$ cat src/rtl/mpcg_pkg.sv
// Shared types and helpers for the multi-phase clock generator.
// State encoding, minimum slot length and the phase-window test.
package mpcg_pkg;

  typedef enum logic {
    IDLE = 1'b0,
    RUN  = 1'b1
  } state_t;

  localparam int unsigned MIN_DIV = 1;

  // True when a channel starting at `phase` is high during `slot`.
  // slots is a power of two, so masking gives the modular distance.
  function automatic logic slot_in_window(
    input int unsigned slot,
    input int unsigned phase,
    input int unsigned slots
  );
    int unsigned d;
    d = (slot - phase) & (slots - 1);
    return d < (slots >> 1);
  endfunction

endpackage

$ cat src/rtl/slot_counter.sv
// Slot timebase: q_cnt counts clk cycles within a slot, slot counts slots.
// Ports: clk, rst, run (advance enable, cleared when low), div (cycles per
// slot), per_cnt, q_wrap, slot_nxt, period_end.
module slot_counter
  import mpcg_pkg::*;
#(
  parameter int unsigned CNT_W  = 16,
  parameter int unsigned SLOTS  = 4,
  parameter int unsigned SLOT_W = $clog2(SLOTS)
) (
  input  logic              clk,
  input  logic              rst,
  input  logic              run,
  input  logic [CNT_W-1:0]  div,
  output logic [CNT_W-1:0]  per_cnt,
  output logic              q_wrap,
  output logic [SLOT_W-1:0] slot_nxt,
  output logic              period_end
);

  logic [CNT_W-1:0]  q_cnt;
  logic [SLOT_W-1:0] slot;

  always_comb begin
    q_wrap     = (q_cnt == div - CNT_W'(MIN_DIV));
    slot_nxt   = q_wrap ? slot + SLOT_W'(1) : slot;
    period_end = q_wrap && (slot == SLOT_W'(SLOTS - 1));
  end

  always_ff @(posedge clk) begin
    if (rst || !run) begin
      q_cnt   <= '0;
      slot    <= '0;
      per_cnt <= '0;
    end else begin
      q_cnt <= q_wrap ? '0 : q_cnt + CNT_W'(1);
      slot  <= slot_nxt;
      if (period_end)
        per_cnt <= per_cnt + CNT_W'(1);
    end
  end

endmodule

$ cat src/rtl/multiphase_clk_gen.sv
// N-channel multi-phase clock generator with burst and graceful stop.
// Ports: clk, rst, start, stop, div_q, nper, phase, idle_lvl -> clk_out,
// busy, done, period_tick.
module multiphase_clk_gen
  import mpcg_pkg::*;
#(
  parameter int unsigned NCH    = 2,
  parameter int unsigned SLOTS  = 4,
  parameter int unsigned CNT_W  = 16,
  parameter int unsigned SLOT_W = $clog2(SLOTS)
) (
  input  logic                  clk,
  input  logic                  rst,
  input  logic                  start,
  input  logic                  stop,
  input  logic [CNT_W-1:0]      div_q,
  input  logic [CNT_W-1:0]      nper,
  input  logic [NCH*SLOT_W-1:0] phase,
  input  logic [NCH-1:0]        idle_lvl,
  output logic [NCH-1:0]        clk_out,
  output logic                  busy,
  output logic                  done,
  output logic                  period_tick
);

  state_t                state;
  logic [CNT_W-1:0]      div_sh;
  logic [CNT_W-1:0]      nper_sh;
  logic [NCH*SLOT_W-1:0] phase_sh;
  logic                  stop_pend;

  logic [CNT_W-1:0]  per_cnt;
  logic              q_wrap;
  logic [SLOT_W-1:0] slot_nxt;
  logic              period_end;

  logic [NCH-1:0] wave_nxt;
  logic [NCH-1:0] wave_first;
  logic           stop_now;
  logic           burst_done;
  logic           finish;

  slot_counter #(
    .CNT_W (CNT_W),
    .SLOTS (SLOTS),
    .SLOT_W(SLOT_W)
  ) u_cnt (
    .clk       (clk),
    .rst       (rst),
    .run       (state == RUN),
    .div       (div_sh),
    .per_cnt   (per_cnt),
    .q_wrap    (q_wrap),
    .slot_nxt  (slot_nxt),
    .period_end(period_end)
  );

  // Outputs are registered from the counter's next slot so that
  // clk_out lines up with the slot the counter is entering.
  always_comb begin
    wave_nxt   = '0;
    wave_first = '0;
    for (int k = 0; k < NCH; k++) begin
      wave_nxt[k] = slot_in_window(
        32'(slot_nxt),
        32'(phase_sh[k*SLOT_W +: SLOT_W]),
        SLOTS);
      wave_first[k] = slot_in_window(
        32'd0,
        32'(phase[k*SLOT_W +: SLOT_W]),
        SLOTS);
    end
    stop_now   = stop_pend | stop;
    burst_done = (nper_sh != '0) &&
                 (per_cnt + CNT_W'(1) == nper_sh);
    finish     = period_end && (stop_now || burst_done);
  end

  always_ff @(posedge clk) begin
    if (rst) begin
      state       <= IDLE;
      clk_out     <= idle_lvl;
      busy        <= 1'b0;
      done        <= 1'b0;
      period_tick <= 1'b0;
      stop_pend   <= 1'b0;
      div_sh      <= '0;
      nper_sh     <= '0;
      phase_sh    <= '0;
    end else begin
      unique case (state)
        IDLE: begin
          clk_out     <= idle_lvl;
          done        <= 1'b0;
          period_tick <= 1'b0;
          stop_pend   <= 1'b0;
          if (start && !stop) begin
            state       <= RUN;
            busy        <= 1'b1;
            period_tick <= 1'b1;
            clk_out     <= wave_first;
            div_sh      <= (div_q == '0) ? CNT_W'(MIN_DIV) : div_q;
            nper_sh     <= nper;
            phase_sh    <= phase;
          end
        end
        RUN: begin
          if (finish) begin
            state       <= IDLE;
            clk_out     <= idle_lvl;
            busy        <= 1'b0;
            done        <= 1'b1;
            period_tick <= 1'b0;
            stop_pend   <= 1'b0;
          end else begin
            clk_out     <= wave_nxt;
            done        <= 1'b0;
            period_tick <= q_wrap && (slot_nxt == '0);
            stop_pend   <= stop_now;
          end
        end
        default: state <= IDLE;
      endcase
    end
  end

endmodule

$ cat config.mk
export PLATFORM = ihp-sg13g2
export DESIGN_NAME = multiphase_clk_gen
export DESIGN_NICKNAME = d
export VERILOG_FILES = /design/src/rtl/mpcg_pkg.sv /design/src/rtl/slot_counter.sv /design/src/rtl/multiphase_clk_gen.sv
export SDC_FILE = /design/constraint.sdc
export NUM_CORES = 1
export LEC_CHECK = 0
export BUFFER_PORTS_ARGS = -buffer_cell sg13g2_buf_1
export CAP_MARGIN = 20
export CORE_ASPECT_RATIO = 1.25
export CORE_MARGIN = 20
export CORE_UTILIZATION = 60
export CTS_BUF_LIST = sg13g2_buf_8
export DETAILED_ROUTE_END_ITERATION = 7
export GPL_ROUTABILITY_DRIVEN = 0
export GPL_TIMING_DRIVEN = 0
export PLACE_DENSITY = 0.82
export SKIP_LAST_GASP = 1
export SYNTH_ARGS = -nofsm -noshare
export SYNTH_HDL_FRONTEND = slang
export SYNTH_SLANG_ARGS = --single-unit
$ cat constraint.sdc
create_clock -name clk -period 4.12 [get_ports clk]
set_clock_uncertainty 0.15 [all_clocks]
set_input_delay 0.206 -clock clk [delete_from_list [all_inputs] [get_ports clk]]
set_output_delay 0.206 -clock clk [all_outputs]
set_load 0.01 [all_outputs]
Word level (Yosys, flattened, before mapping)
Index checks and enable logic that the tools add are counted.
Cells by class
  equality and inequality tests: 5
  multiplexer cells: 18
  add/sub/neg operators: 8
  magnitude comparators: 4
  bitwise gates (word level): 2
  reductions and logical operators: 15
Operators with widths (number)
  16-bit by 1-bit adder with 16-bit output, second input constant: 2
  16-bit == test: 2
  16-bit logical NOT: 1
  16-bit two-way mux: 1
  16-bit nonzero test: 1
  16-bit by 1-bit subtractor with 16-bit output, second input constant: 1
  1-bit case mux with 2 select lines: 5
  2-bit less-than comparator, second input constant: 4
  2-bit two-way mux: 4
  1-bit two-way mux: 7
  1-bit logical AND: 5
  2-bit case mux with 2 select lines: 1
  2-bit AND reduction: 2
  1-bit by 2-bit subtractor with 2-bit output, first input constant: 2
  2-bit subtractor: 2
  2-bit by 1-bit adder with 2-bit output, second input constant: 1
  2-bit == test, second input constant: 1
  1-bit logical NOT: 2
  2-bit logical NOT: 1
  1-bit logical OR: 2
  2-bit by 1-bit != test with 1-bit output, second input constant: 1
  2-bit != test, second input constant: 1
  2-bit OR reduction: 1
  1-bit inverter: 1
  1-bit OR: 1
Word-level totals
  word-level logic and storage cells: 64
  flip-flop bits (word level): 77

Logic depth before layout (Yosys ltp)
Gate-level depths: netlist of run 1.
  depth after elaboration: 8
  mapped depth: 12

By module
A second synthesis of run 1 with hierarchy kept.
Unflattened totals
  cell total of the unflattened synthesis: 554
  area total of the unflattened synthesis: 8576.5 um2
By module, submodules not included
  multiphase_clk_gen: sequential area each 2106.5 um2, cells each 309, instances 1, area each 4552.2 um2
  slot_counter: sequential area each 1665.6 um2, cells each 245, instances 1, area each 4024.3 um2

Least setup slack after synthesis of run 1
No wires, ideal clock.
  path kind: reg-to-reg
  start: register div_sh[1]
  end: register u_cnt.per_cnt[15]
  required time: 3.848 ns
  stages on the path, launching flop included: 11
  buffers on the path: 2
  clock period less this slack: 2.143 ns
  arrival time: 1.871 ns
  setup slack: 1.977 ns
  setup time: 0.122 ns
  path through: dfrbpq_1 buf_16 nor4_2 and4_1 mux2_2 nor4_2 and4_1 buf_8 nand3_1 nor2_2 mux2_1
On the way
  word-level cells in the longest chain between the ends: 3
Ends and longest elaborated chain
  start, declared: line multiphase_clk_gen.sv:27  | logic [CNT_W-1:0] div_sh;
  start signal, assigned: line multiphase_clk_gen.sv:102  | div_sh <= (div_q == '0) ? CNT_W'(MIN_DIV) : div_q;
  16-bit by 1-bit subtractor with 16-bit output: line slot_counter.sv:25  | q_wrap = (q_cnt == div - CNT_W'(MIN_DIV));
  16-bit == test: line slot_counter.sv:25
  1-bit logical AND: line slot_counter.sv:27  | period_end = q_wrap && (slot == SLOT_W'(SLOTS - 1));
  end signal, assigned: line slot_counter.sv:39  | per_cnt <= per_cnt + CNT_W'(1);
  end, declared: line slot_counter.sv:15  | output logic [CNT_W-1:0] per_cnt,
Every way passes these cells.
A chain may end at the register's enable or synchronous reset.

Worst setup path after layout of run 1
  start: register div_sh[1]
  end: register u_cnt.per_cnt[11]
Same word-level chain as after synthesis.

==> flow_summary.ini, run 1 <==
[final_layout]
drive_above_1_share = 0.0495
multi_input_area_sq_mm = 0.00448
syn2layout_area_growth_pct = 18.7
fin_cells = 748
num-nets-final = 789
n_antenna_cell = 0
fill_cells = 678
regArea_sq_mm = 0.00377

[sta]
worst_pin_slew_ns = 0.337
whs_ns = 0.0108
final-setup-viol-count = 0
min_period_ns = 2.79
drv_fanout = 1
max-slew-margin-rel = 0.866
hold_viol_final = 0
tns_ns = 0
rsz0062_at_grt = no
fin_crit_sh = 0.677
final-max-slew-violation-count = 0
fmax_ghz = 0.358

[place]
dp.cells = 716
port_buffers = 45
hpwlAfterDp_um = 13600

[logic_synthesis]
yosys-top-cells-count = nand2_1, dfrbpq_1, nor2_1, a21oi_1, xor2_1
yosys.area.top_type_share = 0.428
synth_cell_type_count = 38
netlist_area_sq_mm = 0.00881
yosys.area.top_type = dfrbpq_1
synth-seq-cells = 77
synth_area_leaders = dfrbpq_1, nand2_1, xor2_1, a21oi_1, xnor2_1
yosys_warnings = 1
synth_cells = 573
synth-seq-area-share = 0.428
synthFlopType = dfrbpq_1
synth.avg_cell_area_sq_um = 15.4
yosysMostFrequentCell = nand2_1

[pwr]
total_power_mw = 1.72
power_leakage_nw = 290
ir_drop_v = 0.00257
pwr-share-seq = 0.611
switchingPower_uw = 308
p_sw_frac = 0.179
power_frac_clock = 0.291
p_per_area_mw_per_mm2 = 165
comb_power_share = 0.098
p_int_mw = 1.41

[floorplan]
start_util = 0.617
die_w_um = 148
die_h_um = 175
io_pins = 47
rows = 35
dieArea_sq_mm = 0.0260
nWellTaps = 0
core_area_sq_mm = 0.0143

[grt]
grt_pass1_wl_um = 27800
grt_overflow = 0
grt_max_degree = 17
grt_usage = 0.0951
grt_pass1_vias = 4221
antenna_found_initial = 0

[job]
drv_cap = 0

[run_status]
violations = max-fanout violations
status = finished with violations

[detailed_routing]
drc_errors = 0
top_layer_used = Metal5
ant_nets = 0
wl_um = 17500
vias = 4467
metal4_length_um = 1010
wl_per_cell_um = 23.4
wl_metal3_um = 6300
viasPerCell = 5.97
drtPass1Iterations = 4
first_iter_violations = 253
metal2Wirelength_um = 10200

[clock_network]
clk_path_buf_depth = 2
cts_buffers = 17
ctsHtreeMaxLevel = 4
clk_latency_ns = 0.23
path_clk_slew_ns = 0.03
cts_tree = built
cts_sinks = 77
cts_root_buf = buf_8
cts_setup_buffers = 0

[setup_path]
arrival_ns = 2.75
reg2reg_depth = 14
crit_fanout = 8
end_kind = flip-flop
r2r-start = div_sh[1]
crit_type = reg -> reg
start_kind = flip-flop
r2r_end = u_cnt.per_cnt[11]
regToRegSetupSlack_ns = 1.33
required_ns = 4.08

[worst_hold_path]
min_path_cells = 3
hold_start = nper[1]
whs_endpoint = nper_sh[1]
hp-class = in -> reg
[state kept, by name, indices dropped and copies added, names as in the netlist]
register       cells
nper_sh           16
phase_sh           4
state              1
stop_pend          1
u_cnt.slot         2
clk_out            2
period_tick        1
done               1
div_sh            16
busy               1
u_cnt.per_cnt     16
u_cnt.q_cnt       16
[per-layer routing]
metal   vias up  global-route usage
Metal1     2293                   -
Metal2     1985               0.276
Metal3      187               0.121
Metal4        2             0.00195
Metal5        -                   0
[power by group through the flow]
stage	sequential [mW]	clock, mW	combinational (mW)
2_1_floorplan	1.06	0	0.110
3_3_place_gp	1.06	0	0.146
3_5_place_dp	1.06	0	0.159
4_1_cts	1.05	0.509	0.166
5_1_grt	1.05	0.536	0.188
6_report	1.05	0.501	0.170
[layout make-up]
| class | count | share of cell area |
|---|---|---|
| Multi-Input combinational cell | 436 | 0.428 |
| Buffer | 44 | 0.0451 |
| Clock inverter | 3 | 0.00156 |
| Tie cell | 77 | 0.0534 |
| Timing Repair Buffer | 79 | 0.0652 |
| Sequential cell | 77 | 0.361 |
| Inverter | 15 | 0.00781 |
| Clock buffer | 17 | 0.0383 |
[worst max path at each step]
stage                        endpoint  slack (ns)  cells after the start  startpoint
detailed placement  u_cnt.per_cnt[11]        1.36                     14   div_sh[1]
floorplan           u_cnt.per_cnt[15]        1.98                     10   div_sh[1]
global placement    u_cnt.per_cnt[15]        1.74                     10   div_sh[1]
finish              u_cnt.per_cnt[11]        1.33                     14   div_sh[1]
CTS                 u_cnt.per_cnt[11]        1.34                     14   div_sh[1]
global route        u_cnt.per_cnt[13]        1.19                     14   div_sh[1]
[what timing repair did]
action	in CTS	in global routing
hold buffers	11	1
hold endpoints to repair	11	1
resized for setup	0	0
[critical path: stages, from the launching register on]
cell and delay [ns]:
dfrbpq_1 0.20, buf_16 0.09, buf_1 0.14, nor4_2 0.30
and4_1 0.26, mux2_2 0.21, nor4_2 0.21, buf_1 0.21
and4_1 0.22, buf_8 0.11, buf_16 0.07, buf_1 0.18
nand3_1 0.14, xnor2_1 0.13, nor2_2 0.04
[per-stage QoR]
stage,worst slack (ns),util,area [sq um]
after CTS,1.34,0.731,10400
after floorplan,1.98,-,9360
final,1.33,0.732,10500
after global routing,1.19,0.732,10500
after global placement,1.74,0.678,9690
after detailed placement,1.36,0.689,9850
[cell families (layout without fill, tap and decap cells)]
kind of cell / count (synthesis) / in the layout / share of synthesized area
buffers and inverters: 59 / 158 / 0.0628
other: 1 / 77 / 0.000824
flip-flops: 77 / 77 / 0.428
AND/OR/NAND/NOR: 286 / 286 / 0.293
XOR/XNOR: 66 / 66 / 0.109
AO/OA/AOI/OAI: 76 / 76 / 0.0875
multiplexers: 8 / 8 / 0.0192
[cell usage in the layout, fill, tap and decap left out, types with 4 or more instances in the layout]
cell type | Yosys | layout
buf_1 | 34 | 101
nand2_1 | 91 | 91
dfrbpq_1 | 77 | 77
tiehi | 1 | 77
nor2_1 | 51 | 51
a21oi_1 | 48 | 48
xor2_1 | 40 | 40
xnor2_1 | 26 | 26
nor3_1 | 20 | 20
nor4_1 | 20 | 20
inv_1 | 15 | 18
buf_8 | 1 | 18
nand4_1 | 14 | 14
nand2b_1 | 14 | 14
nand3_1 | 13 | 13
and2_1 | 12 | 12
dlygate4sd3_1 | 0 | 12
nor2b_1 | 11 | 11
a221oi_1 | 11 | 11
and4_1 | 10 | 10
o21ai_1 | 9 | 9
nand3b_1 | 6 | 6
and3_1 | 6 | 6
or2_1 | 5 | 5
mux2_1 | 5 | 5
a21o_1 | 4 | 4
buf_2 | 4 | 4
a22oi_1 | 4 | 4
Power figures use the tool's default switching activity.
==> run 2: changes to the inputs <==
==> constraint.sdc (replaced) <==
create_clock -name clk -period 2.7 [get_ports clk]
set_clock_uncertainty 0.15 [all_clocks]
set_input_delay 0.135 -clock clk [delete_from_list [all_inputs] [get_ports clk]]
set_output_delay 0.135 -clock clk [all_outputs]
set_load 0.01 [all_outputs]
==> run 2 against run 1 <==
Effect of this change: clock power rose by 53%; highest routed layer unchanged; global-route usage rose by 0.55 points; utilization rose by 3.0 points; sequential cell count did not move; power rose by 55%; largest power group unchanged; the flow still finishes with violations (max-fanout violations); sequential share of layout area fell by 1.4 points; setup slack got worse by 1.1 ns; critical path type unchanged; worst hold slack improved by 0.026 ns.
==> flow_summary.ini, run 2 (synthesis gave the netlist of run 1 again) <==
[job]
drv_cap = 0

[pwr]
switchingPower_uw = 481
ir_drop_v = 0.00406
power_leakage_nw = 276
p_sw_frac = 0.181
p_per_area_mw_per_mm2 = 244
pwr-share-seq = 0.603
p_int_mw = 2.18
comb_power_share = 0.108
power_frac_clock = 0.289

[place]
hpwlAfterDp_um = 13600
dp_slack_ns = -0.0602
place_area_sq_mm = 0.00985
port_buffers = 45

[sta]
fmax_ghz = 0.398
min_period_ns = 2.51
fin_crit_sh = 0.929
max-slew-margin-rel = 0.864
final-max-slew-violation-count = 0
rsz0062_at_grt = no
final-setup-viol-count = 0
post-route-worst-setup-slack_ns = 0.191
hold_viol_final = 0
tns_ns = 0
drv_fanout = 1
worst_pin_slew_ns = 0.341

[final_layout]
finalInstanceArea_sq_mm = 0.0109
fill_cells = 629
n_antenna_cell = 0
drive_above_1_share = 0.0515
final_common_cell = buf_1
final_util = 0.763
final_cell_mix = buf_1, nand2_1, dfrbpq_1, tiehi, nor2_1
syn2layout_area_growth_pct = 23.7
num-nets-final = 817

[worst_hold_path]
hold_start = stop
whs_endpoint = stop_pend
hp-class = in -> reg
min_path_cells = 3

[setup_path]
start_kind = flip-flop
required_ns = 2.66
reg2reg_depth = 14
regToRegSetupSlack_ns = 0.19
r2r-start = div_sh[1]
critical_path.max_stage_delay_ns = 0.23
crit_type = reg -> reg
end_kind = flip-flop
r2r_end = u_cnt.per_cnt[11]
slowest_stage = and4_1
cp_cell_sequence = buf_16 -> buf_1 -> nor4_2 -> and4_1 -> mux2_2 -> nor4_2 -> buf_2 -> and4_1 -> buf_8 -> buf_16 -> buf_2 -> nand3_1 -> xnor2_1 -> nor2_2
arrival_ns = 2.47
crit_fanout = 8

[floorplan]
start_util = 0.617
io_pins = 47
core_area_sq_mm = 0.0143
dieArea_sq_mm = 0.0260
die_w_um = 148
die_h_um = 175
nWellTaps = 0
rows = 35

[detailed_routing]
vias = 4655
viasPerCell = 6.00
drc_errors = 0
drtPass1Iterations = 4
ant_nets = 0
wl_per_cell_um = 23.8
first_iter_violations = 298
wl_um = 18500

[clock_network]
clk_path_buf_depth = 2
cts_buffers = 17
cts_root_buf = buf_8
cts_sinks = 77
cts_tree = built
path_clk_slew_ns = 0.03
clk_latency_ns = 0.23
ctsHtreeMaxLevel = 4

[grt]
grt_max_degree = 17
grt_usage = 0.101
grt_pass1_vias = 4407
grt_overflow = 0
antenna_found_initial = 0
grt_pass1_wl_um = 29300

[run_status]
status = finished with violations
violations = max-fanout violations
[run 2: changes by cell type in the layout (fill, tap and decap cells not counted), sizes merged]
cell	previous run	this run
buf	128	131
dlygate4sd3	12	37
[run 2: final cells by class]
cell class / instances / area, sq um / area share
multi-input cells: 436 / 4480 / 0.411
repair buffers: 107 / 1120 / 0.103
clock buffers: 17 / 401 / 0.0368
plain buffers: 44 / 472 / 0.0433
tie cells: 77 / 559 / 0.0513
flip-flops and latches: 77 / 3770 / 0.346
clock inverters: 3 / 16.3 / 0.00150
inverters: 15 / 81.6 / 0.00749
[run 2: layer usage]
layer | GRT usage | routed length [um]
Metal5 | 0 | 10
Metal4 | 0.00213 | 1200
Metal3 | 0.125 | 6580
Metal2 | 0.296 | 10700
[run 2: worst max-delay path: cells and delay by family, from the launching register on]
kind          cells  cell delay, ns
simple gates      6            0.99
mux               1            0.21
flops             1            0.20
xor+xnor          1            0.13
buf+inv           6            0.72
[run 2: how the worst max path moves through the flow]
stage                   start           endpoint  cells after the start
floorplan           div_sh[1]  u_cnt.per_cnt[15]                     10
global placement    div_sh[1]  u_cnt.per_cnt[15]                     10
detailed placement  div_sh[1]  u_cnt.per_cnt[11]                     14
CTS                 div_sh[1]  u_cnt.per_cnt[11]                     14
global route        div_sh[1]  u_cnt.per_cnt[13]                     16
finish              div_sh[1]  u_cnt.per_cnt[11]                     14
[run 2: per-stage QoR]
| step | instances | power (mW) | hold slack (ns) |
|---|---|---|---|
| final | 776 | 2.66 | 0.0367 |
| after global routing | 776 | 2.75 | 0.0347 |
| after CTS | 775 | 2.66 | 0.0294 |
| after detailed placement | 716 | 1.86 | 0.156 |
| after global placement | 694 | 1.84 | 0.149 |
| after floorplan | 649 | 1.78 | 0.0908 |
[run 2: repair_timing]
| action | CTS | global route |
|---|---|---|
| endpoints found under the hold margin | 37 | 0 |
| resized for setup | 0 | 2 |
| hold buffers | 37 | 0 |
| setup endpoints to repair | 8 | 8 |
| pin swaps | 1 | 1 |
| setup buffers | 2 | 1 |
[run 2: power by group through the flow]
stage	Combinational (mW)	Clock [mW]	Sequential, mW
finish	0.287	0.768	1.61
global route	0.316	0.823	1.61
CTS	0.278	0.776	1.60
detailed placement	0.242	0	1.62
global placement	0.222	0	1.62
floorplan	0.167	0	1.62
==> run 3: changes to the inputs <==
--- a/config.mk
+++ b/config.mk
@@ -5,6 +5,7 @@
 export SDC_FILE = /design/constraint.sdc
 export NUM_CORES = 1
 export LEC_CHECK = 0
+export ABC_AREA = 1
 export BUFFER_PORTS_ARGS = -buffer_cell sg13g2_buf_1
 export CAP_MARGIN = 20
 export CORE_ASPECT_RATIO = 1.25
@@ -14,7 +15,8 @@
 export DETAILED_ROUTE_END_ITERATION = 7
 export GPL_ROUTABILITY_DRIVEN = 0
 export GPL_TIMING_DRIVEN = 0
-export PLACE_DENSITY = 0.82
+export PLACE_DENSITY = 0.83
+export SKIP_CTS_REPAIR_TIMING = 1
 export SKIP_LAST_GASP = 1
 export SYNTH_ARGS = -nofsm -noshare
 export SYNTH_HDL_FRONTEND = slang
==> run 3 against run 2 <==
Effect of this change: the flow finishes with violations (negative hold slack, max-fanout violations, negative setup slack); synthesized area down 13%; synthesized cell count down 8.2%; maximum frequency down 10%; non-clock buffer count down 1; sequential cell count unchanged; setup slack worse by 0.29 ns; combinational power down 9.8%; critical path type unchanged.
==> flow_summary.ini, run 3 <==
[final_layout]
n_antenna_cell = 0
final_util = 0.814
final_cell_mix = buf_1, tiehi, dfrbpq_1, nand2_1, inv_1
drive_above_1_share = 0.0827
final_common_cell = buf_1
syn2layout_area_growth_pct = 29.2
fill_cells = 468
num-nets-final = 791

[sta]
whs_ns = -0.00868
max-slew-margin-rel = 0.895
min_period_ns = 2.80
worst_pin_slew_ns = 0.263
hold_viol_final = 3
tns_ns = -0.229
fmax_ghz = 0.358
drv_fanout = 1
final-max-slew-violation-count = 0
rsz0062_at_grt = yes
final-setup-viol-count = 4
fin_crit_sh = 1.04
post-route-worst-setup-slack_ns = -0.0963

[detailed_routing]
first_iter_violations = 325
wl_per_cell_um = 22.0
vias = 4296
drtPass1Iterations = 4
metal4_length_um = 1790
drc_errors = 0
viasPerCell = 5.73
metal2Wirelength_um = 9140
ant_nets = 0
wl_um = 16500
wl_metal3_um = 5560

[clock_network]
ctsHtreeMaxLevel = 4
cts_buffers = 17
clk_latency_ns = 0.23
path_clk_slew_ns = 0.03
cts_sinks = 77
clk_path_buf_depth = 2
cts_tree = built
cts_root_buf = buf_8

[logic_synthesis]
yosys.area.top_type = dfrbpq_1
synth-seq-cells = 77
netlist_area_sq_mm = 0.00768
synth_area_leaders = dfrbpq_1, a21oi_1, nand2_1, o21ai_1, xnor2_1
yosys.area.top_type_share = 0.491
yosysMostFrequentCell = dfrbpq_1
yosys_warnings = 1
yosys-top-cells-count = dfrbpq_1, nand2_1, inv_1, a21oi_1, o21ai_1
synth_cells = 526
synthFlopType = dfrbpq_1
synth_cell_type_count = 29
synth.avg_cell_area_sq_um = 14.6
synth-seq-area-share = 0.491

[setup_path]
arrival_ns = 2.75
crit_type = reg -> reg
start_kind = flip-flop
cp_common_cell = nand2_2
critical_path.max_stage_delay_ns = 0.23
required_ns = 2.66
crit_fanout = 6
slowest_stage = nand3_1
cp_cell_sequence = buf_8 -> nand3_1 -> nor2b_2 -> nand3_1 -> nand2b_2 -> nor2_2 -> nand3_1 -> nor2_2 -> nand2_2 -> nor2_2 -> buf_2 -> nand2_2 -> nand2b_1 -> nand2_2 -> xnor2_1 -> nor2_1 -> nand3_1 -> nand2_2 -> nand2_2 -> buf_2 -> o21ai_1 -> nand2_1 -> nand2_1
crit_buf_inv = 3
end_kind = flip-flop
cpLargestDelayFamily = simple AND/OR/NAND/NOR gates

[pwr]
pwr-share-seq = 0.614
switchingPower_uw = 467
power_leakage_nw = 211
ir_drop_v = 0.00363
p_sw_frac = 0.177
comb_power_share = 0.098
power_frac_clock = 0.288
p_per_area_mw_per_mm2 = 265
p_int_mw = 2.17
total_power_mw = 2.63

[grt]
grt_pass1_vias = 3740
grt_pass1_wl_um = 23200
grt_max_degree = 17
antenna_found_initial = 0
grt_overflow = 0
grt_usage = 0.0878

[floorplan]
start_util = 0.630
io_pins = 47
nWellTaps = 0
dieArea_sq_mm = 0.0235
core_area_sq_mm = 0.0122
rows = 32
die_w_um = 141
die_h_um = 167

[worst_hold_path]
hp-class = in -> reg

[run_status]
violations = negative hold slack, max-fanout violations, negative setup slack
status = finished with violations

[place]
port_buffers = 45
hpwlAfterDp_um = 12000

[job]
drv_cap = 0
[run 3: cell count changes in the layout (fill, tap and decap cells not counted), moves of 10 or more]
| cell | previous run | this run |
|---|---|---|
| o21ai_1 | 9 | 57 |
| and2_1 | 12 | 0 |
| buf_1 | 101 | 111 |
| dlygate4sd3_1 | 37 | 26 |
| nand3_1 | 13 | 25 |
| and4_1 | 10 | 0 |
| nand2_1 | 91 | 69 |
| nand2_2 | 1 | 12 |
| xor2_1 | 40 | 4 |
| nor4_1 | 20 | 7 |
| nor2_1 | 51 | 40 |
| inv_1 | 18 | 68 |
[run 3: per-layer routing]
layer | share of wire | track usage | vias to the layer above
Metal4 | 0.11 | 0.00975 | 6
Metal1 | - | - | 2150
Metal5 | 0.0017 | 0 | -
Metal3 | 0.34 | 0.109 | 261
Metal2 | 0.55 | 0.250 | 1879
[run 3: cell type report]
| cell class | instances | area [sq um] | share of cell area |
|---|---|---|---|
| Timing Repair Buffer | 128 | 1210 | 0.122 |
| Multi-Input combinational cell | 359 | 3390 | 0.341 |
| Tie cell | 77 | 559 | 0.0563 |
| Buffer | 22 | 205 | 0.0207 |
| Sequential cell | 77 | 3780 | 0.380 |
| Clock buffer | 17 | 401 | 0.0404 |
| Inverter | 67 | 372 | 0.0375 |
| Clock inverter | 3 | 16.3 | 0.00165 |
[run 3: worst register-to-register path: stages, from the launching register on]
cell      delay (ns)
dfrbpq_1        0.19
buf_8           0.08
nand3_1         0.13
nor2b_2         0.10
nand3_1         0.17
nand2b_2        0.17
nor2_2          0.11
nand3_1         0.23
nor2_2          0.13
nand2_2         0.08
nor2_2          0.09
buf_2           0.11
nand2_2         0.05
nand2b_1        0.06
nand2_2         0.07
xnor2_1         0.10
nor2_1          0.06
nand3_1         0.10
nand2_2         0.07
nand2_2         0.07
buf_2           0.09
o21ai_1         0.14
nand2_1         0.09
nand2_1         0.04
[run 3: cell families (layout without fill, tap and decap cells)]
logic type	after synthesis	in the layout	share of synthesized area
other cells	1	77	0.000945
flops	77	77	0.491
buf+inv	89	237	0.0730
compound gates	121	121	0.146
xor+xnor	38	38	0.0718
simple gates	200	200	0.218
[run 3: path summary, 6_finish.rpt]
kind,slack [ns],end,start,depth (start not counted)
min,-0.009,div_sh[11],div_q[11],3
max,-0.1,clk_out[0],u_cnt.per_cnt[0],23
min reg2reg,0.14,busy,busy,2
max reg2reg,-0.1,clk_out[0],u_cnt.per_cnt[0],23
[run 3: stage by stage]
| stage | setup WS [ns] | instance area (sq um) | hold slack (ns) | instances |
|---|---|---|---|---|
| after floorplan | 0.469 | 8230 | 0.0845 | 602 |
| after global placement | 0.158 | 8560 | 0.129 | 647 |
| after detailed placement | -0.0490 | 8690 | 0.135 | 665 |
| after CTS | -0.0737 | 9110 | -0.0897 | 685 |
| after global routing | -0.240 | 9920 | -0.000113 | 750 |
| final | -0.0963 | 9920 | -0.00868 | 750 |
[run 3: power by group through the flow]
stage	clock network [mW]	logic, mW	registers (mW)
3_5_place_dp	0	0.208	1.63
2_1_floorplan	0	0.145	1.62
6_report	0.759	0.259	1.62
4_1_cts	0.765	0.210	1.62
3_3_place_gp	0	0.194	1.63
5_1_grt	0.809	0.286	1.62
